File: src/rtl/alu_req_ctrl_pkg.sv
// Shared definitions for alu_req_ctrl: opcode encodings, FSM state encoding,
// latency counter width and the opcode-legality check.
package alu_req_ctrl_pkg;

  typedef enum logic [1:0] {
    ST_IDLE  = 2'd0,
    ST_ISSUE = 2'd1,
    ST_RESP  = 2'd2
  } state_e;

  localparam logic [3:0] OP_AND  = 4'b0000;
  localparam logic [3:0] OP_OR   = 4'b0001;
  localparam logic [3:0] OP_XNOR = 4'b0010;
  localparam logic [3:0] OP_SHL  = 4'b0100;
  localparam logic [3:0] OP_SHR  = 4'b0101;
  localparam logic [3:0] OP_ADD  = 4'b1000;
  localparam logic [3:0] OP_SUB  = 4'b1001;
  localparam logic [3:0] OP_LT   = 4'b1010;
  localparam logic [3:0] OP_LTU  = 4'b1011;
  localparam logic [3:0] OP_GE   = 4'b1100;
  localparam logic [3:0] OP_GEU  = 4'b1101;
  localparam logic [3:0] OP_EQ   = 4'b1110;
  localparam logic [3:0] OP_NE   = 4'b1111;

  // Wide enough for the largest supported ALU latency (7).
  localparam int CNT_W = 3;

  function automatic logic op_is_legal(input logic [3:0] op);
    logic legal;
    case (op)
      OP_AND, OP_OR, OP_XNOR, OP_SHL, OP_SHR,
      OP_ADD, OP_SUB, OP_LT, OP_LTU, OP_GE, OP_GEU, OP_EQ, OP_NE: legal = 1'b1;
      default: legal = 1'b0;
    endcase
    return legal;
  endfunction

endpackage

File: src/rtl/alu_req_stats.sv
// Saturating completion counters for alu_req_ctrl (legal ops and error ops).
module alu_req_stats
  import alu_req_ctrl_pkg::*;
(
  input  logic        clk,
  input  logic        rst,
  input  logic        inc_ops_i,
  input  logic        inc_errs_i,
  output logic [31:0] stat_ops_o,
  output logic [31:0] stat_errs_o
);

  logic [31:0] ops_q, ops_d;
  logic [31:0] errs_q, errs_d;

  always_comb begin
    ops_d  = ops_q;
    errs_d = errs_q;
    if (inc_ops_i && (ops_q != 32'hFFFF_FFFF)) ops_d = ops_q + 32'd1;
    if (inc_errs_i && (errs_q != 32'hFFFF_FFFF)) errs_d = errs_q + 32'd1;
  end

  always_ff @(posedge clk or negedge rst) begin
    if (!rst) begin
      ops_q  <= '0;
      errs_q <= '0;
    end else begin
      ops_q  <= ops_d;
      errs_q <= errs_d;
    end
  end

  assign stat_ops_o  = ops_q;
  assign stat_errs_o = errs_q;

endmodule

File: src/rtl/alu_req_ctrl.sv
// Single-outstanding request controller around a fixed-latency 64-bit ALU.
// Optional completion statistics are built when ALU_REQ_STATS_EN is defined.
module alu_req_ctrl
  import alu_req_ctrl_pkg::*;
#(
  parameter int ALU_LAT = 1,
  parameter int TAG_W   = 4
) (
  input  logic             clk,
  input  logic             rst,
  input  logic             req_valid,
  output logic             req_ready,
  input  logic [3:0]       req_opcode,
  input  logic [63:0]      req_a,
  input  logic [63:0]      req_b,
  input  logic [TAG_W-1:0] req_tag,
  output logic [63:0]      alu_a,
  output logic [63:0]      alu_b,
  output logic [3:0]       alu_opcode,
  input  logic [63:0]      alu_z,
  input  logic             alu_carry,
  input  logic             alu_overflow,
  output logic             rsp_valid,
  input  logic             rsp_ready,
  output logic [63:0]      rsp_z,
  output logic             rsp_carry,
  output logic             rsp_overflow,
  output logic             rsp_err,
  output logic [TAG_W-1:0] rsp_tag,
  output logic             busy,
  output logic [31:0]      stat_ops,
  output logic [31:0]      stat_errs,
  output state_e           dbg_state
);

  state_e             state_q, state_d;
  logic [CNT_W-1:0]   cnt_q, cnt_d;
  logic [63:0]        alu_a_q, alu_a_d, alu_b_q, alu_b_d;
  logic [3:0]         alu_op_q, alu_op_d;
  logic [TAG_W-1:0]   tag_q, tag_d;
  logic [63:0]        rsp_z_q, rsp_z_d;
  logic               rsp_c_q, rsp_c_d, rsp_o_q, rsp_o_d, rsp_err_q, rsp_err_d;

  // Handshakes: a transfer happens on a rising edge where valid and ready are
  // both 1; the sender holds its payload stable while valid is 1 and ready is 0.
  always_comb begin
    state_d   = state_q;
    cnt_d     = cnt_q;
    alu_a_d   = alu_a_q;
    alu_b_d   = alu_b_q;
    alu_op_d  = alu_op_q;
    tag_d     = tag_q;
    rsp_z_d   = rsp_z_q;
    rsp_c_d   = rsp_c_q;
    rsp_o_d   = rsp_o_q;
    rsp_err_d = rsp_err_q;
    case (state_q)
      ST_IDLE: begin
        if (req_valid) begin
          tag_d = req_tag;
          if (op_is_legal(req_opcode)) begin
            alu_a_d  = req_a;
            alu_b_d  = req_b;
            alu_op_d = req_opcode;
            cnt_d    = CNT_W'(ALU_LAT);
            state_d  = ST_ISSUE;
          end else begin
            // Illegal ops never reach the ALU; answer with an error at once.
            rsp_z_d   = '0;
            rsp_c_d   = 1'b0;
            rsp_o_d   = 1'b0;
            rsp_err_d = 1'b1;
            state_d   = ST_RESP;
          end
        end
      end
      ST_ISSUE: begin
        if (cnt_q == '0) begin
          rsp_z_d   = alu_z;
          rsp_c_d   = alu_carry;
          rsp_o_d   = alu_overflow;
          rsp_err_d = 1'b0;
          state_d   = ST_RESP;
        end else begin
          cnt_d = cnt_q - CNT_W'(1);
        end
      end
      ST_RESP: begin
        if (rsp_ready) state_d = ST_IDLE;
      end
      default: state_d = ST_IDLE;
    endcase
  end

  always_ff @(posedge clk or negedge rst) begin
    if (!rst) begin
      state_q   <= ST_IDLE;
      cnt_q     <= '0;
      alu_a_q   <= '0;
      alu_b_q   <= '0;
      alu_op_q  <= '0;
      tag_q     <= '0;
      rsp_z_q   <= '0;
      rsp_c_q   <= 1'b0;
      rsp_o_q   <= 1'b0;
      rsp_err_q <= 1'b0;
    end else begin
      state_q   <= state_d;
      cnt_q     <= cnt_d;
      alu_a_q   <= alu_a_d;
      alu_b_q   <= alu_b_d;
      alu_op_q  <= alu_op_d;
      tag_q     <= tag_d;
      rsp_z_q   <= rsp_z_d;
      rsp_c_q   <= rsp_c_d;
      rsp_o_q   <= rsp_o_d;
      rsp_err_q <= rsp_err_d;
    end
  end

  assign req_ready    = (state_q == ST_IDLE);
  assign busy         = (state_q != ST_IDLE);
  assign rsp_valid    = (state_q == ST_RESP);
  assign alu_a        = alu_a_q;
  assign alu_b        = alu_b_q;
  assign alu_opcode   = alu_op_q;
  assign rsp_z        = rsp_z_q;
  assign rsp_carry    = rsp_c_q;
  assign rsp_overflow = rsp_o_q;
  assign rsp_err      = rsp_err_q;
  assign rsp_tag      = tag_q;
  assign dbg_state    = state_q;

`ifdef ALU_REQ_STATS_EN
  logic rsp_hs;
  assign rsp_hs = (state_q == ST_RESP) && rsp_ready;

  alu_req_stats u_stats (
    .clk         (clk),
    .rst         (rst),
    .inc_ops_i   (rsp_hs && !rsp_err_q),
    .inc_errs_i  (rsp_hs && rsp_err_q),
    .stat_ops_o  (stat_ops),
    .stat_errs_o (stat_errs)
  );
`else
  assign stat_ops  = '0;
  assign stat_errs = '0;
`endif

endmodule

File: config.mk
export PLATFORM = ihp-sg13g2
export DESIGN_NAME = alu_req_ctrl
export DESIGN_NICKNAME = d
export VERILOG_FILES = /design/src/rtl/alu_req_ctrl_pkg.sv /design/src/rtl/alu_req_stats.sv /design/src/rtl/alu_req_ctrl.sv
export SDC_FILE = /design/constraint.sdc
export NUM_CORES = 1
export LEC_CHECK = 0
export BUFFER_PORTS_ARGS = -buffer_cell sg13g2_buf_2
export CORE_UTILIZATION = 41
export DETAILED_ROUTE_END_ITERATION = 7
export PLACE_DENSITY = 0.71
export SETUP_SLACK_MARGIN = 0.5
export SYNTH_ARGS = -nofsm -noshare
export SYNTH_HDL_FRONTEND = slang
export SYNTH_SLANG_ARGS = --single-unit
File: constraint.sdc
create_clock -name clk -period 1.3 [get_ports clk]
set_clock_uncertainty 0.2 [all_clocks]
set_input_delay 0.065 -clock clk [delete_from_list [all_inputs] [get_ports clk]]
set_output_delay 0.065 -clock clk [all_outputs]
set_load 0.005 [all_outputs]
==> results of run 1 <==
[layout by cell type (no fill, tap or decap), drive strengths merged, types with 5 or more instances in the layout]
| master | n |
|---|---|
| o21ai | 71 |
| dfrbpq | 208 |
| nor2 | 5 |
| tielo | 64 |
| nand4 | 67 |
| inv | 72 |
| dlygate4sd3 | 204 |
| buf | 834 |
| mux2 | 135 |
[layer usage]
metal	GRT usage	vias up
Metal5	0	-
Metal1	-	4402
Metal3	0.197	639
Metal4	0.00981	0
Metal2	0.337	5007
[path summary, 6_finish.rpt]
path | endpoint | slack [ns] | depth (start not counted)
min in group clk | alu_opcode[3]$_DFFE_PN0P_ | -0.01 | 3
worst min-delay path | alu_opcode[0]$_DFFE_PN0P_ | -0.01 | 3
worst max-delay path | cnt_q[1]$_DFFE_PN0P_ | -0.04 | 11
max in group asynchronous | rsp_z[30]$_DFFE_PN0P_ | 0.47 | 4
worst max register to register | cnt_q[1]$_DFFE_PN0P_ | -0.04 | 11
worst min register to register | rsp_z[59]$_DFFE_PN0P_ | 0.10 | 2
[area by class of cell]
type / count / area (um2) / share of cell area
clock buffers: 33 / 1390 / 0.0463
inverters: 72 / 415 / 0.0139
multi-input cells: 300 / 4110 / 0.137
flip-flops and latches: 208 / 10400 / 0.348
tie cells: 64 / 464 / 0.0155
repair buffers: 1007 / 13200 / 0.440
[what timing repair did]
item                       in CTS  in global routing
setup buffers                 161                 99
setup endpoints to repair     416                524
resized for setup             145                229
hold buffers                  206                  2
gates cloned                    0                  0
pin swaps                      32                 15
hold endpoints to repair      235                 13
[sequential cells by signal, indices dropped and copies added (netlist names)]
signal	flops
rsp_z	64
alu_a	64
rsp_overflow	1
alu_opcode	4
rsp_tag	4
rsp_err	1
alu_b	64
cnt_q	3
rsp_carry	1
dbg_state	2
[where the power goes]
group	switching [mW]	internal [mW]	total, mW
Combinational	5.18	8.31	13.5
Sequential	1.38	13.1	14.5
Clock	1.98	3.39	5.38
Total	8.55	24.8	33.4
[kinds of logic (layout without fill, tap and decap cells)]
| logic type | count (synthesis) | in the layout | share of synthesized area |
|---|---|---|---|
| compound gates | 76 | 76 | 0.0444 |
| buf+inv | 183 | 1112 | 0.0965 |
| simple gates | 89 | 89 | 0.0592 |
| flops | 208 | 208 | 0.644 |
| other cells | 1 | 64 | 0.000459 |
| mux | 135 | 135 | 0.155 |
[worst max-delay path, delay by kind of cell, from the launching register on]
family          cells  cell delay [ns]
flops               1             0.18
compound gates      1             0.10
simple gates        3             0.25
buf+inv             7             0.48
==> impl_metrics.ini, run 1 <==
[cts]
cts_max_level = 2
clkTransAtPathRegs_ns = 0.03
clock_sinks = 208
clock_latency_ns = 0.30
cts_tree = done
clk_path_buf_depth = 3
cts_buffers = 31
cts_root_buffer = buf_8

[synth]
avgSynthCellArea_um2 = 22.8
synth_most_common_cell = dfrbpq_1
synth_commonest_cells = dfrbpq_1, mux2_1, buf_1
ys_seq_area_frac = 0.644
yosys.area.top_type_share = 0.644
yosys_warnings = 1
synth_area_leaders = dfrbpq_1, mux2_1, nand4_1
yosys.area.top_type = dfrbpq_1
syn-instance-count = 692
ys_seq_elements = 208
ys_types = 25
synth_area_um2 = 15800
synth_ff_type = dfrbpq_1

[sta]
finalCriticalPeriod_ns = 1.34
finalHoldViolCount = 6
hold_ws_ns = -0.0146
setup_violations = 20
drv_fanout = 0
finalSetupTns_ns = -0.223
finalWorstSetupSlack_ns = -0.0427
slew_headroom = 0.888
period_share = 1.03
worst_pin_slew_ns = 0.282
report.final.slew_viol_count = 0
fmax_mhz = 745
rsz0062_at_grt = yes

[floorplanning]
io_pins = 478
core_um2 = 37800
start_util = 0.419
chipWidth_um = 231
n_tap_cell = 0
rows = 51
die_area_um2 = 53500
die_y_um = 231

[route]
num_vias = 10048
viasPerCell = 5.97
route.metal3.wl_um = 26900
first_pass_iters = 5
wl_um = 66200
drc = 0
ant_nets = 0
wl_metal2_um = 34000
drt_iter0_drc = 978
routedWlPerCell_um = 39.3
top_layer = Metal4
wl_metal4_um = 5240

[outcome]
status = finished, violations left
violations = negative hold slack, negative setup slack

[layout]
stdcell_area_um2 = 30000
layout-drive-gt1-share = 0.418
final_util = 0.794
syn2layout_area_growth_pct = 89.5
fillerInstances = 1091
num_antenna_cells = 0
final_cells = 1684
nNetsFinal = 1890

[placed_design]
gp_congestion = 0.630
place_area_um2 = 20300
dp_hpwl_um = 33300
dp_cells = 1183
pre_cts_ws_ns = -0.0267
io_buffers = 413

[grt]
grt_pass1_wl_um = 79800
track_usage = 0.132
grt_max_degree = 9
grt_overflow = 0
grt_pass1_vias = 9481
antenna_found_initial = 0

[critical_path]
r2r-start = dbg_state[1]$_DFFE_PN0P_
path_max_fanout = 3
cp.arrival_ns = 1.31
slowest_delay_ns = 0.18
required_ns = 1.27
path_cells = nor2_2 -> nand2_2 -> buf_1 -> buf_1 -> buf_1 -> buf_1 -> buf_1 -> buf_1 -> buf_1 -> o21ai_1 -> nand3_1
worst_setup_path_end_kind = register
crit_type = register to register
critPathSlowestCell = dfrbpq_2
worst_path_most_repeated_cell = buf_1
start_kind = register
startpoint = dbg_state[1]$_DFFE_PN0P_

[worst_hold_path]
hp-class = input port to async pin

[run]
maxCapViolations = 0

[power]
p_per_area_nw_per_um2 = 1110
peakVddDrop_uv = 20900
p_leak_nw = 924
finalPower_mw = 33.4
Power figures use the tool's default switching activity.
==> inputs of run 2 (changes only) <==
- PLACE_DENSITY: 0.71 -> 0.7
==> run 2 against run 1 <==
The flow still finishes with violations (negative hold slack, negative setup slack); setup slack got worse by 0.030 ns; wire length increased by 2.1%; clock power about the same; first-iteration DRC count increased by 13%; count of clock-buffer cells in the layout unchanged; final cell count increased by 0.48%; non-clock buffer count increased by 8; global-route usage increased by 0.40 points; fmax decreased by 2.2%; critical path type is now input port to register; largest power group unchanged.
==> impl_metrics.ini, run 2 (synthesis gave the netlist of run 1 again) <==
[outcome]
status = finished, violations left
violations = negative hold slack, negative setup slack

[critical_path]
path_max_fanout = 7
required_ns = 1.26
startpoint = req_opcode[3]
crit_type = input port to register
r2r_slack_ns = -0.05
r2r-start = cnt_q[0]$_DFFE_PN0P_
start_kind = input port
cp.arrival_ns = 1.34
worst_setup_path_end_kind = register

[floorplanning]
core_um2 = 37800
die_area_um2 = 53500
chipWidth_um = 231
io_pins = 478
n_tap_cell = 0
rows = 51
start_util = 0.419
die_y_um = 231

[grt]
grt_max_degree = 9
grt_overflow = 0
track_usage = 0.136
grt_pass1_vias = 9718
grt_pass1_wl_um = 82600
antenna_found_initial = 0

[sta]
finalCriticalPeriod_ns = 1.37
fmax_mhz = 728
worst_pin_slew_ns = 0.233
setup_violations = 101
slew_headroom = 0.907
period_share = 1.06
rsz0062_at_grt = yes
finalHoldViolCount = 4
finalWorstSetupSlack_ns = -0.0732
hold_ws_ns = -0.0778
finalSetupTns_ns = -2.50
report.final.slew_viol_count = 0
drv_fanout = 0

[placed_design]
pre_cts_ws_ns = -0.0110
io_buffers = 413
gp_congestion = 0.625
dp_hpwl_um = 34100

[cts]
clock_sinks = 208
clkTransAtPathRegs_ns = 0.03
clock_latency_ns = 0.30
clk_path_buf_depth = 3
cts_root_buffer = buf_8
cts_buffers = 31
cts_tree = done
cts_max_level = 2

[route]
wl_um = 67600
drt_iter0_drc = 1101
num_vias = 10245
viasPerCell = 6.05
ant_nets = 0
drc = 0
routedWlPerCell_um = 39.9
first_pass_iters = 5

[layout]
layout-drive-gt1-share = 0.411
syn2layout_area_growth_pct = 86.1
num_antenna_cells = 0
nNetsFinal = 1898
final_cell_mix = buf_2, buf_1, dlygate4sd3_1, mux2_1, dfrbpq_2
final_common_cell = buf_2

[power]
p_per_area_nw_per_um2 = 1120
p_leak_nw = 937
peakVddDrop_uv = 15900
finalPower_mw = 32.8

[run]
maxCapViolations = 0

[worst_hold_path]
hp-class = input port to register
holdCritStartpoint = req_valid
[run 2: cell count changes in the layout (fill, tap and decap cells not counted), sizes merged]
cell         delta
buf            +11
dlygate4sd2     -2
dlygate4sd3     -1
[run 2: final cells by class]
cell class                 count  area [um2]
clock buffer                  33        1390
fill                        1136        8330
inverter                      72         405
multi-input combinational    300        4100
sequential                   208       10400
tie                           64         464
timing repair buffer        1015       12700
[run 2: repair_timing]
| item | CTS | global route |
|---|---|---|
| setup buffers | 187 | 77 |
| pin swaps | 8 | 8 |
| resized for setup | 112 | 195 |
| endpoints found under the setup margin | 416 | 486 |
| endpoints found under the hold margin | 221 | 16 |
| hold buffers | 202 | 2 |
[run 2: metal layers]
layer / global-route usage / vias to the layer above / wire length, um
Metal2: 0.348 / 5128 / 34300
Metal3: 0.205 / 694 / 27300
Metal1: - / 4419 / -
Metal5: 0 / - / 14
Metal4: 0.00641 / 4 / 5960
[run 2: power by group]
part	total [mW]	switching, mW	internal [mW]
clock network	5.36	1.97	3.39
logic	12.9	5.14	7.72
registers	14.6	1.46	13.1
[run 2: worst max-delay path, cell delays in order]
cell and delay [ns]:
buf_2 0.06, dlygate4sd3_1 0.40, nor2b_1 0.09, nand2b_1 0.12, o21ai_1 0.21, buf_8 0.15, buf_16 0.09, buf_16 0.07
o21ai_1 0.08
[run 2: metrics by stage]
step           std cells  utilization  cell area, um2
2_1_floorplan        755            -           16500
3_3_place_gp        1191        0.543           20500
3_5_place_dp        1191        0.543           20500
4_1_cts             1613        0.730           27500
5_1_grt             1692        0.779           29400
6_report            1692        0.779           29400
[run 2: path summary, 6_finish.rpt]
| kind | to | cells past startpoint |
|---|---|---|
| hold / removal | rsp_err$_DFFE_PN0P_ | 4 |
| hold reg to reg | rsp_z[58]$_DFFE_PN0P_ | 2 |
| max in group asynchronous | alu_a[41]$_DFFE_PN0P_ | 4 |
| setup / recovery | rsp_z[12]$_DFFE_PN0P_ | 9 |
| min in group asynchronous | alu_b[56]$_DFFE_PN0P_ | 2 |
| setup reg to reg | rsp_z[12]$_DFFE_PN0P_ | 6 |
